[src/rtl/codec_pkg.sv]
// Shared constants and types for the codec serial interface (frame counter, sample width, strobe phases).
// Latency: none; definitions only.
// Backpressure: none; the codec link is free-running and never stalls.
package codec_pkg;

  localparam int CNT_W  = 10;
  localparam int SMPL_W = 16;
  localparam int IDX_W  = 5;

  typedef logic [CNT_W-1:0]         cnt_t;
  typedef logic signed [SMPL_W-1:0] smpl_t;
  typedef logic [IDX_W-1:0]         idx_t;

  // Frame counter landmarks: reset point (start of left half), transmit
  // shadow load (last clk of the frame), and the clk that shows valid.
  localparam cnt_t CNT_RST   = 10'h200;
  localparam cnt_t TX_LOAD   = 10'h1FF;
  localparam cnt_t VALID_CNT = 10'h10A;

  // Phases inside one 16-clk SCLK period: SDout moves as SCLK falls,
  // SDin is captured while SCLK is high.
  localparam logic [3:0] SHIFT_PH = 4'hF;
  localparam logic [3:0] SAMP_PH  = 4'h9;

  // Data bit slots within a channel half (I2S one-bit delay after LRCLK).
  localparam idx_t FIRST_IDX = 5'd1;
  localparam idx_t LAST_IDX  = 5'd16;

  function automatic logic is_data_idx(idx_t idx);
    return (idx >= FIRST_IDX) && (idx <= LAST_IDX);
  endfunction

endpackage

[src/rtl/codec_if.sv]
// Bundle of core-side sample ports and codec-side serial pins.
// Latency: none; wiring only.
// Backpressure: none; valid is a pulse with no ready.
interface codec_if;
  import codec_pkg::*;

  smpl_t lft_out;
  smpl_t rht_out;
  smpl_t lft_in;
  smpl_t rht_in;
  logic  valid;
  logic  LRCLK;
  logic  SCLK;
  logic  MCLK;
  logic  RSTn;
  logic  SDout;
  logic  SDin;

  // slave: the interface block itself
  modport slave (
    input  lft_out, rht_out, SDin,
    output lft_in, rht_in, valid, LRCLK, SCLK, MCLK, RSTn, SDout
  );

  // master: the core/codec environment around the block
  modport master (
    output lft_out, rht_out, SDin,
    input  lft_in, rht_in, valid, LRCLK, SCLK, MCLK, RSTn, SDout
  );

endinterface

[src/rtl/codec_shreg.sv]
// 16-bit shift register: parallel load, serial in at LSB, serial out from MSB, shift enable.
// Latency: one clk from load/enable to new contents.
// Backpressure: none; load wins over shift when both are asserted.
module codec_shreg
  import codec_pkg::*;
(
  input  logic  clk,
  input  logic  rst,
  input  logic  i_load,
  input  smpl_t i_ld_dat,
  input  logic  i_en,
  input  logic  i_sin,
  output logic  o_sout,
  output smpl_t o_par
);

  smpl_t r_sh;

  // Load has priority; a shift pushes MSB out first and takes the new bit at LSB.
  always_ff @(posedge clk) begin
    if (rst) begin
      r_sh <= '0;
    end else if (i_load) begin
      r_sh <= i_ld_dat;
    end else if (i_en) begin
      r_sh <= {r_sh[SMPL_W-2:0], i_sin};
    end
  end

  assign o_sout = r_sh[SMPL_W-1];
  assign o_par  = r_sh;

endmodule

[src/rtl/codec_intf.sv]
// I2S-style codec interface: 1024-clk frame, 16-bit left/right samples out on SDout and in from SDin.
// Latency: tx sample appears on SDout from the frame after its 0x1FF load; rx pair presented at cnt 0x10A.
// Backpressure: none; free-running. Build macro CODEC_LOOPBACK_EN feeds internal SDout back to the receiver.
module codec_intf
  import codec_pkg::*;
(
  input  logic   clk,
  input  logic   rst,
  codec_if.slave bus
);

  cnt_t  r_cnt;
  logic  r_lrclk;
  logic  r_sclk;
  logic  r_mclk;
  logic  r_rstn;
  logic  r_sdout;
  logic  r_valid;
  logic  r_armed;
  smpl_t r_lft_in;
  smpl_t r_rht_in;

  cnt_t  w_cnt_inc;
  idx_t  w_idx;
  idx_t  w_nidx;
  logic  w_shift_ph;
  logic  w_samp_ph;
  logic  w_tx_load;
  logic  w_tx_act;
  logic  w_tx_l_en;
  logic  w_tx_r_en;
  logic  w_tx_l_sout;
  logic  w_tx_r_sout;
  logic  w_tx_bit;
  logic  w_rx_act;
  logic  w_rx_l_en;
  logic  w_rx_r_en;
  logic  w_rx_bit;
  logic  w_rx_done;
  smpl_t w_rx_l_par;
  smpl_t w_rx_r_par;
  smpl_t w_tx_l_par_unused;
  smpl_t w_tx_r_par_unused;
  logic  w_rx_l_sout_unused;
  logic  w_rx_r_sout_unused;

  // Transmit works on the slot about to start (cnt+1); receive on the slot in progress.
  assign w_cnt_inc  = r_cnt + cnt_t'(1);
  assign w_idx      = r_cnt[8:4];
  assign w_nidx     = w_cnt_inc[8:4];
  assign w_shift_ph = (r_cnt[3:0] == SHIFT_PH);
  assign w_samp_ph  = (r_cnt[3:0] == SAMP_PH);
  assign w_tx_load  = (r_cnt == TX_LOAD);

  assign w_tx_act  = w_shift_ph && is_data_idx(w_nidx);
  assign w_tx_l_en = w_tx_act && w_cnt_inc[9];
  assign w_tx_r_en = w_tx_act && !w_cnt_inc[9];
  assign w_tx_bit  = w_cnt_inc[9] ? w_tx_l_sout : w_tx_r_sout;

  assign w_rx_act  = w_samp_ph && is_data_idx(w_idx);
  assign w_rx_l_en = w_rx_act && r_lrclk;
  assign w_rx_r_en = w_rx_act && !r_lrclk;

  // The clk that samples the 16th right bit; the pair goes out on the next clk.
  assign w_rx_done = (w_cnt_inc == VALID_CNT);

`ifdef CODEC_LOOPBACK_EN
  assign w_rx_bit = r_sdout;
`else
  assign w_rx_bit = bus.SDin;
`endif

  codec_shreg u_tx_l (
    .clk(clk), .rst(rst), .i_load(w_tx_load), .i_ld_dat(bus.lft_out),
    .i_en(w_tx_l_en), .i_sin(1'b0), .o_sout(w_tx_l_sout), .o_par(w_tx_l_par_unused)
  );

  codec_shreg u_tx_r (
    .clk(clk), .rst(rst), .i_load(w_tx_load), .i_ld_dat(bus.rht_out),
    .i_en(w_tx_r_en), .i_sin(1'b0), .o_sout(w_tx_r_sout), .o_par(w_tx_r_par_unused)
  );

  codec_shreg u_rx_l (
    .clk(clk), .rst(rst), .i_load(1'b0), .i_ld_dat('0),
    .i_en(w_rx_l_en), .i_sin(w_rx_bit), .o_sout(w_rx_l_sout_unused), .o_par(w_rx_l_par)
  );

  codec_shreg u_rx_r (
    .clk(clk), .rst(rst), .i_load(1'b0), .i_ld_dat('0),
    .i_en(w_rx_r_en), .i_sin(w_rx_bit), .o_sout(w_rx_r_sout_unused), .o_par(w_rx_r_par)
  );

  // Free-running frame counter; clock pins are flopped from its next value so they track cnt glitch-free.
  always_ff @(posedge clk) begin
    if (rst) begin
      r_cnt   <= CNT_RST;
      r_lrclk <= CNT_RST[9];
      r_sclk  <= CNT_RST[3];
      r_mclk  <= CNT_RST[1];
      r_rstn  <= 1'b0;
    end else begin
      r_cnt   <= w_cnt_inc;
      r_lrclk <= w_cnt_inc[9];
      r_sclk  <= w_cnt_inc[3];
      r_mclk  <= w_cnt_inc[1];
      r_rstn  <= 1'b1;
    end
  end

  // SDout changes only as SCLK falls: next data bit inside idx 1..16, zero elsewhere.
  always_ff @(posedge clk) begin
    if (rst) begin
      r_sdout <= 1'b0;
    end else if (w_shift_ph) begin
      r_sdout <= is_data_idx(w_nidx) ? w_tx_bit : 1'b0;
    end
  end

  // Present the received pair once per frame. The receiver is only armed after passing a
  // frame boundary (0x1FF), so the half-frame straight after reset is never reported.
  always_ff @(posedge clk) begin
    if (rst) begin
      r_valid  <= 1'b0;
      r_armed  <= 1'b0;
      r_lft_in <= '0;
      r_rht_in <= '0;
    end else begin
      r_valid <= 1'b0;
      if (w_tx_load) begin
        r_armed <= 1'b1;
      end
      if (w_rx_done && r_armed) begin
        r_valid  <= 1'b1;
        r_lft_in <= w_rx_l_par;
        r_rht_in <= {w_rx_r_par[SMPL_W-2:0], w_rx_bit};
      end
    end
  end

  assign bus.LRCLK  = r_lrclk;
  assign bus.SCLK   = r_sclk;
  assign bus.MCLK   = r_mclk;
  assign bus.RSTn   = r_rstn;
  assign bus.SDout  = r_sdout;
  assign bus.valid  = r_valid;
  assign bus.lft_in = r_lft_in;
  assign bus.rht_in = r_rht_in;

endmodule

[src/flat_wrapper.sv]
// flat-port wrapper written by rule: the top's interface ports become plain ports
module codec_intf_flat import codec_pkg::*;
  (clk, rst, bus_lft_out, bus_rht_out, bus_SDin, bus_lft_in, bus_rht_in, bus_valid, bus_LRCLK, bus_SCLK, bus_MCLK, bus_RSTn, bus_SDout);
  codec_if bus_i ();
  input  logic clk;
  input  logic rst;
  input wire logic [$bits(bus_i.lft_out)-1:0] bus_lft_out;
  input wire logic [$bits(bus_i.rht_out)-1:0] bus_rht_out;
  input wire logic [$bits(bus_i.SDin)-1:0] bus_SDin;
  output wire logic [$bits(bus_i.lft_in)-1:0] bus_lft_in;
  output wire logic [$bits(bus_i.rht_in)-1:0] bus_rht_in;
  output wire logic [$bits(bus_i.valid)-1:0] bus_valid;
  output wire logic [$bits(bus_i.LRCLK)-1:0] bus_LRCLK;
  output wire logic [$bits(bus_i.SCLK)-1:0] bus_SCLK;
  output wire logic [$bits(bus_i.MCLK)-1:0] bus_MCLK;
  output wire logic [$bits(bus_i.RSTn)-1:0] bus_RSTn;
  output wire logic [$bits(bus_i.SDout)-1:0] bus_SDout;
  assign bus_i.lft_out = bus_lft_out;
  assign bus_i.rht_out = bus_rht_out;
  assign bus_i.SDin = bus_SDin;
  assign bus_lft_in = bus_i.lft_in;
  assign bus_rht_in = bus_i.rht_in;
  assign bus_valid = bus_i.valid;
  assign bus_LRCLK = bus_i.LRCLK;
  assign bus_SCLK = bus_i.SCLK;
  assign bus_MCLK = bus_i.MCLK;
  assign bus_RSTn = bus_i.RSTn;
  assign bus_SDout = bus_i.SDout;
  codec_intf u_core (.clk(clk), .rst(rst), .bus(bus_i));
endmodule
[config.mk]
export PLATFORM = ihp-sg13g2
export DESIGN_NAME = codec_intf_flat
export DESIGN_NICKNAME = d
export VERILOG_FILES = /design/src/rtl/codec_pkg.sv /design/src/rtl/codec_if.sv /design/src/rtl/codec_shreg.sv /design/src/rtl/codec_intf.sv /design/src/flat_wrapper.sv
export SDC_FILE = /design/constraint.sdc
export NUM_CORES = 1
export LEC_CHECK = 0
export ABC_AREA = 1
export ABC_CLOCK_PERIOD_IN_PS = 3100
export BUFFER_PORTS_ARGS = -buffer_cell sg13g2_buf_1
export CELL_PAD_IN_SITES_DETAIL_PLACEMENT = 1
export CELL_PAD_IN_SITES_GLOBAL_PLACEMENT = 1
export CORE_ASPECT_RATIO = 0.75
export CORE_MARGIN = 20
export CORE_UTILIZATION = 50
export DETAILED_ROUTE_END_ITERATION = 10
export PLACE_DENSITY_LB_ADDON = 0.1
export SYNTH_ARGS = -nofsm -noshare
export SYNTH_HDL_FRONTEND = slang
export SYNTH_HIERARCHICAL = 1
export SYNTH_SLANG_ARGS = --single-unit
[constraint.sdc]
create_clock -name clk -period 3.1 [get_ports clk]
set_clock_uncertainty 0.2 [all_clocks]
set_input_delay 0.62 -clock clk [delete_from_list [all_inputs] [get_ports clk]]
set_output_delay 0.62 -clock clk [all_outputs]
set_load 0.01 [all_outputs]
==> results.cfg, run 1 <==
[pwr]
p_per_area_nw_per_um2 = 250
vdd_drop_max_mv = 6.04
cellLeakagePower_nw = 468

[drt]
wl_metal3_mm = 8.80
drt_first_iter_violations = 186
drc = 0
wl_metal2_mm = 12.2
wire_per_inst_um = 22.5
viasPerCell = 5.16
ant_nets = 0
wl_metal4_um = 454
dr.pass1.iters = 4
vias = 4909
routed_wl_mm = 21.5

[clock_tree]
clock_latency_ns = 0.30
post-cts-setup-buffers = 0
hold_buffers = 0
clkTransAtPathRegs_ns = 0.03
root_buffer = buf_8
cts_tree = built
clock_sinks = 109
cts_buffers = 17
htree_levels = 4
cts.path.max_buffers = 2
ctsResizeCount = 0

[worst_setup_path]
start_kind = flip-flop
required_ns = 3.07
rr_worst_depth = 11
worst-setup-path-type = reg -> reg
crit_arrival_ns = 2.39
crit_fanout = 8
cp-end-kind = flip-flop

[die]
die_h_um = 168
rows = 33
core_um2 = 21200
nWellTaps = 0
dieArea_um2 = 35300
initial_core_util_pct = 51.4
ios = 73
die_w_um = 210

[finish]
areaGrowthSynthToFinish_pct = 19.1
layout_common_cells = nand2_1 (202), buf_1 (123), nor2b_1 (110), dfrbpq_1 (109), tiehi (109)
post-route-util_pct = 61.1
nets = 986
layout_commonest_cell = nand2_1
stdcell_count = 952
diodes = 0
design_area_um2 = 13000
drive_gt1_share_pct = 9.98

[synth]
yosys_warnings = 8
synth.avg_cell_area_um2 = 15.2
synth_cells = 715
netlist_area_um2 = 10900

[timing]
layout_setup_ws_ns = 0.677
clock.fmax_ghz = 0.413
fin_crit_ns = 2.42
tightest_slew_ns = 0.346
rsz0062_at_grt = no
hold_violations = 0
final.setup.tns_ns = 0
finalCritPeriodShare_pct = 78.2
drv_fanout = 1
finalSetupViolCount = 0
maxSlewViolCount = 0
max-slew-margin-rel_pct = 86.2

[place]
port_buffers = 72
placed_cell_area_um2 = 12200
place_inst = 932
dp_hpwl_mm = 16.9
gp_congestion = 0.501
dpl_worst_slack_ns = 0.700

[global_route]
grtUsageTotal_pct = 8.39
grt_overflow_total = 0
antenna_found_initial = 0
grt_pass1_vias = 5402
grt_max_degree = 19
grt_pass1_wl_mm = 35.0

[min_path]
hold_path.class = reg -> reg
min_path_cells = 1

[job]
cap_violations = 0

[status]
violations = fanout limit
status = finished, violations left
-- state kept, by name, indices dropped and copies added (netlist names) --
register             flops
u_core/u_rx_r/o_par     15
u_core/u_tx_r/o_par     16
u_core/bus.RSTn          1
u_core/u_rx_l/o_par     16
u_core/r_cnt            10
u_core/u_tx_l/o_par     16
u_core/bus.rht_in       16
u_core/bus.lft_in       16
u_core/r_armed           1
u_core/bus.SDout         1
u_core/bus.valid         1
-- where the power goes --
part / internal, mW / switching, mW
Clock: 0.775 / 0.405
Sequential: 1.93 / 0.0133
Combinational: 0.0427 / 0.0694
-- worst max-delay path, stage by stage, from the launching register on --
cell,delay (ns)
dfrbpq_1,0.21
nand2_2,0.09
nor3_2,0.20
nand3_1,0.26
nor3_2,0.20
nand2_2,0.08
nand2_1,0.08
nand3_1,0.31
nor2_2,0.22
buf_1,0.29
nor2_2,0.09
nor3_2,0.07
-- routing by layer --
layer   GRT usage [%]  share of wire (%)  vias to the layer above
Metal1              -                  -                     2679
Metal2           22.2                 57                     2142
Metal3           12.5                 41                       86
Metal4              0                2.1                        2
Metal5              0              0.023                        -
-- layout make-up --
class | instances | area, um2
clock buffers | 17 | 749
clock inverters | 3 | 16.3
fillers | 1502 | 8240
inverters | 24 | 138
multi-input cells | 532 | 4780
flip-flops and latches | 109 | 5340
tie cells | 144 | 1050
repair buffers | 123 | 893
-- metrics by stage --
| step | hold WS [ns] | power, mW |
|---|---|---|
| 4_1_cts | 0.105 | 3.25 |
| 3_5_place_dp | 0.0958 | 2.06 |
| 6_report | 0.104 | 3.23 |
| 2_1_floorplan | 0.0709 | 2.04 |
| 3_3_place_gp | 0.0821 | 2.06 |
| 5_1_grt | 0.123 | 3.33 |
-- path summary, 6_finish.rpt --
| path | slack [ns] | to | start |
|---|---|---|---|
| hold reg to reg | 0.10 | u_core/r_cnt[0]$_SDFF_PP0_ | u_core/r_cnt[0]$_SDFF_PP0_ |
| setup reg to reg | 0.68 | u_core/bus.rht_in[10]$_SDFFE_PP0P_ | u_core/r_cnt[1]$_SDFF_PP0_ |
| hold / removal | 0.10 | u_core/r_cnt[0]$_SDFF_PP0_ | u_core/r_cnt[0]$_SDFF_PP0_ |
| setup / recovery | 0.68 | u_core/bus.rht_in[10]$_SDFFE_PP0P_ | u_core/r_cnt[1]$_SDFF_PP0_ |
No activity file was read; power rests on OpenSTA's default activity.
==> run 2: changes to the inputs <==
--- a/config.mk
+++ b/config.mk
@@ -6,13 +6,13 @@
 export NUM_CORES = 1
 export LEC_CHECK = 0
 export ABC_AREA = 1
-export ABC_CLOCK_PERIOD_IN_PS = 3100
+export ABC_CLOCK_PERIOD_IN_PS = 2000
 export BUFFER_PORTS_ARGS = -buffer_cell sg13g2_buf_1
 export CELL_PAD_IN_SITES_DETAIL_PLACEMENT = 1
 export CELL_PAD_IN_SITES_GLOBAL_PLACEMENT = 1
 export CORE_ASPECT_RATIO = 0.75
 export CORE_MARGIN = 20
-export CORE_UTILIZATION = 50
+export CORE_UTILIZATION = 42
 export DETAILED_ROUTE_END_ITERATION = 10
 export PLACE_DENSITY_LB_ADDON = 0.1
 export SYNTH_ARGS = -nofsm -noshare
==> constraint.sdc (replaced) <==
create_clock -name clk -period 2 [get_ports clk]
set_clock_uncertainty 0.2 [all_clocks]
set_input_delay 0.4 -clock clk [delete_from_list [all_inputs] [get_ports clk]]
set_output_delay 0.4 -clock clk [all_outputs]
set_load 0.01 [all_outputs]
==> results.cfg, run 2 (synthesis gave the netlist of run 1 again) <==
[drt]
viasPerCell = 4.99
drc = 0
drt_first_iter_violations = 149
wl_metal4_um = 49
wl_metal2_mm = 11.9
vias = 4830
routed_wl_mm = 20.9
ant_nets = 0
dr.pass1.iters = 5
wl_metal3_mm = 8.95
wire_per_inst_um = 21.6

[clock_tree]
clkTransAtPathRegs_ns = 0.03
clock_latency_ns = 0.30
clock_sinks = 109
cts.path.max_buffers = 2
cts_buffers = 17
htree_levels = 4
root_buffer = buf_8
cts_tree = built

[worst_setup_path]
crit_arrival_ns = 1.86
worst-setup-path-type = reg -> reg
timing.rr.start = u_core/r_cnt[1]$_SDFF_PP0_
required_ns = 1.98
cp-end-kind = flip-flop
setup.worst_path.start = u_core/r_cnt[1]$_SDFF_PP0_
crit_fanout = 8
start_kind = flip-flop

[timing]
fin_crit_ns = 1.88
drv_fanout = 1
finalCritPeriodShare_pct = 94.0
maxSlewViolCount = 0
finalSetupViolCount = 0
clock.fmax_ghz = 0.532
tightest_slew_ns = 0.278
hold_violations = 0
max-slew-margin-rel_pct = 88.9

[job]
cap_violations = 0

[pwr]
switching_share_pct = 14.9
p_per_area_nw_per_um2 = 375
internal_power_mw = 4.26
power_frac_clock_pct = 36.4
cellLeakagePower_nw = 702
total_power_mw = 5.01
vdd_drop_max_mv = 6.41
p_sw_mw = 0.749
p_comb_share_pct = 3.5
seq_power_share_pct = 60.1

[die]
core_um2 = 25200
die_w_um = 226
rows = 36
ios = 73
initial_core_util_pct = 43.2
die_h_um = 179
dieArea_um2 = 40500
nWellTaps = 0

[global_route]
antenna_found_initial = 0
grt_overflow_total = 0
grt_pass1_wl_mm = 33.7
grt_max_degree = 19
grt_pass1_vias = 5353
grtUsageTotal_pct = 7.09

[place]
gp_congestion = 0.501
place_inst = 942
dp_hpwl_mm = 16.5
port_buffers = 72

[finish]
diodes = 0
areaGrowthSynthToFinish_pct = 22.7
drive_gt1_share_pct = 14.8
layout_commonest_cell = nand2_1
nets = 1001
fill_cells = 1804
stdcell_count = 967
multi_input_area_um2 = 4920
layout_common_cells = nand2_1 (202), buf_1 (112), nor2b_1 (110), tiehi (109), dfrbpq_1 (107)
seq_area_um2 = 5340

[min_path]
hold_path.class = reg -> reg
worst_hold_startpoint = u_core/r_cnt[0]$_SDFF_PP0_

[status]
violations = fanout limit
status = finished, violations left
## run 2: power groups by stage
stage                     registers [mW]  logic [mW]  clock network, mW
after CTS                           3.01       0.164               1.87
final                               3.01       0.174               1.82
after global placement              3.04       0.160                  0
after detailed placement            3.04       0.163                  0
after floorplan                     3.03       0.129                  0
after global routing                3.02       0.199               1.95
## run 2: layout make-up
type	count	area share [%]
sequential	109	40.0
multi-input combinational	532	36.8
timing repair buffer	138	8.55
tie	144	7.83
clock buffer	17	5.61
inverter	24	1.05
clock inverter	3	0.122
## run 2: through the flow
stage	hold slack, ns	area, um2	worst slack (ns)	setup TNS [ns]	util (%)
floorplan	0.0709	11900	0.183	0	-
global placement	0.0807	12300	0.103	0	48.9
detailed placement	0.0956	12300	-0.0311	-0.0524	48.9
CTS	0.105	13100	0.00165	0	52.0
global route	0.109	13400	-0.0197	-0.157	53.0
finish	0.0966	13400	0.120	0	53.0
## run 2: repair_timing
item | 4_1_cts | 5_1_grt
setup buffers | 0 | 5
hold buffers | 0 | 0
pin swaps | 0 | 7
endpoints found under the setup margin | 4 | 61
resized for setup | 3 | 38
## run 2: path summary, 6_finish.rpt
check                                                          to  slack [ns]  cells after the start
worst min register to register         u_core/r_cnt[0]$_SDFF_PP0_         0.1                      1
worst max register to register  u_core/bus.lft_in[7]$_SDFFE_PP0P_        0.12                     11
worst max-delay path            u_core/bus.lft_in[7]$_SDFFE_PP0P_        0.12                     11
worst min-delay path                   u_core/r_cnt[0]$_SDFF_PP0_         0.1                      1
## run 2: layer usage
metal	part of all wire (%)	track usage, %	up-vias
Metal1	-	-	2709
Metal3	43	11.5	20
Metal5	0	0	-
Metal4	0.23	0	0
Metal2	57	17.6	2101
## run 2: critical path: stages (launching register included)
cell and delay [ns]:
dfrbpq_2 0.21, nand2_2 0.08, nor3_2 0.15, nand3_1 0.15, nor3_2 0.15, buf_1 0.12, xnor2_1 0.13, nand2_2 0.08
buf_2 0.14, buf_4 0.13, nor3_1 0.14, nor3_2 0.06
==> run 3: changes to the inputs <==
--- a/config.mk
+++ b/config.mk
@@ -6,13 +6,13 @@
 export NUM_CORES = 1
 export LEC_CHECK = 0
 export ABC_AREA = 1
-export ABC_CLOCK_PERIOD_IN_PS = 2000
+export ABC_CLOCK_PERIOD_IN_PS = 2300
 export BUFFER_PORTS_ARGS = -buffer_cell sg13g2_buf_1
 export CELL_PAD_IN_SITES_DETAIL_PLACEMENT = 1
 export CELL_PAD_IN_SITES_GLOBAL_PLACEMENT = 1
 export CORE_ASPECT_RATIO = 0.75
 export CORE_MARGIN = 20
-export CORE_UTILIZATION = 42
+export CORE_UTILIZATION = 50
 export DETAILED_ROUTE_END_ITERATION = 10
 export PLACE_DENSITY_LB_ADDON = 0.1
 export SYNTH_ARGS = -nofsm -noshare
==> constraint.sdc (replaced) <==
create_clock -name clk -period 2.3 [get_ports clk]
set_clock_uncertainty 0.2 [all_clocks]
set_input_delay 0.46 -clock clk [delete_from_list [all_inputs] [get_ports clk]]
set_output_delay 0.46 -clock clk [all_outputs]
set_load 0.01 [all_outputs]
==> results.cfg, run 3 (synthesis gave the netlist of run 1 again) <==
[timing]
clock.fmax_ghz = 0.490
drv_fanout = 1
finalSetupViolCount = 0
fin_crit_ns = 2.04
rsz0062_at_grt = no
finalCritPeriodShare_pct = 88.8
tightest_slew_ns = 0.366
hold_violations = 0
final.setup.tns_ns = 0
max-slew-margin-rel_pct = 85.4
maxSlewViolCount = 0
hold_slack_ns = 0.107

[finish]
nets = 991
areaGrowthSynthToFinish_pct = 19.7
post-route-util_pct = 61.5
seq_area_um2 = 5340
layout_common_cells = nand2_1 (202), buf_1 (119), nor2b_1 (110), dfrbpq_1 (109), tiehi (109)
design_area_um2 = 13000
drive_gt1_share_pct = 10.9
fill_cells = 1494
diodes = 0
multi_input_area_um2 = 4780
layout_commonest_cell = nand2_1

[clock_tree]
hold_buffers = 0
post-cts-setup-buffers = 0
cts_tree = built
cts_buffers = 17
htree_levels = 4
clock_sinks = 109
root_buffer = buf_8
clkTransAtPathRegs_ns = 0.03
cts.path.max_buffers = 2
ctsResizeCount = 0
clock_latency_ns = 0.30

[global_route]
grtUsageTotal_pct = 8.21
grt_pass1_vias = 5294
grt_overflow_total = 0
grt_pass1_wl_mm = 34.3
grt_max_degree = 19
antenna_found_initial = 0

[pwr]
p_per_area_nw_per_um2 = 334
cellLeakagePower_nw = 465
total_power_mw = 4.36
vdd_drop_max_mv = 6.69

[drt]
dr.pass1.iters = 4
vias = 4940
drt_first_iter_violations = 155
wl_metal3_mm = 8.69
routed_wl_mm = 21.2
wl_metal2_mm = 12.3
wire_per_inst_um = 22.2
wl_metal4_um = 242
ant_nets = 0
viasPerCell = 5.16
topRoutingLayerUsed = Metal4
drc = 0

[place]
placed_cell_area_um2 = 12300
port_buffers = 72
gp_congestion = 0.505
dp_hpwl_mm = 16.8

[min_path]
worst_hold_startpoint = u_core/bus.SDout$_SDFFE_PP0P_
hold_path.class = reg -> reg

[worst_setup_path]
crit_fanout = 8
start_kind = flip-flop
crit_chain = nand2_2, nor3_2, buf_1, nand4_1, xnor2_1, nor2_1, nand2_2, nor2_2, buf_2, nor2_2, nor3_2
worst-setup-path-type = reg -> reg
cp-end-kind = flip-flop
setup.worst_path.start = u_core/r_cnt[1]$_SDFF_PP0_
crit_arrival_ns = 2.01
required_ns = 2.27
timing.rr.start = u_core/r_cnt[1]$_SDFF_PP0_
slowest_delay_ns = 0.23
cp_slowest_cell = nor2_2

[die]
dieArea_um2 = 35300
ios = 73
die_h_um = 168
initial_core_util_pct = 51.4
die_w_um = 210
nWellTaps = 0
rows = 33
core_um2 = 21200

[job]
cap_violations = 0

[status]
violations = fanout limit
status = finished, violations left
run 3: cell types whose count changed in the layout (fill, tap and decap cells not counted):
cell      before  now
buf_1        112  119
buf_4          9    4
dfrbpq_1     107  109
inv_2          5    4
buf_8          4    1
dfrbpq_2       2    0
nor3_2        51   32
inv_1         22   23
buf_2         14    5
nor3_1        19   38
run 3: area by class of cell:
cell class / count / area share [%]
clock buffer: 17 / 5.75
clock inverter: 3 / 0.125
inverter: 24 / 1.06
multi-input combinational: 532 / 36.7
sequential: 109 / 41.0
tie: 144 / 8.02
timing repair buffer: 128 / 7.42
run 3: stage by stage:
stage	std cells	worst slack, ns
global route	957	0.118
detailed placement	937	0.260
finish	957	0.259
CTS	957	0.235
global placement	937	0.382
floorplan	853	0.483
run 3: critical path: cells and delay by family (launching register included):
kind	cells	cell delay (ns)
XOR/XNOR	1	0.16
buffers and inverters	2	0.37
flip-flops	1	0.22
AND/OR/NAND/NOR	8	0.95
run 3: path summary, 6_finish.rpt:
kind,slack (ns),endpoint,cells past startpoint
setup / recovery,0.26,u_core/bus.lft_in[8]$_SDFFE_PP0P_,11
hold / removal,0.11,u_core/bus.SDout$_SDFFE_PP0P_,2
setup reg to reg,0.26,u_core/bus.lft_in[8]$_SDFFE_PP0P_,11
hold reg to reg,0.11,u_core/bus.SDout$_SDFFE_PP0P_,2
run 3: routing by layer:
| metal | up-vias | global-route usage [%] |
|---|---|---|
| Metal5 | - | 0 |
| Metal4 | 0 | 0.0629 |
| Metal3 | 51 | 12.4 |
| Metal2 | 2203 | 21.5 |
| Metal1 | 2686 | - |
run 3: where the power goes:
part | internal [mW] | switching [mW] | total (mW)
Clock | 1.05 | 0.543 | 1.59
Combinational | 0.0576 | 0.0921 | 0.150
Sequential | 2.60 | 0.0181 | 2.62
Total | 3.70 | 0.653 | 4.36
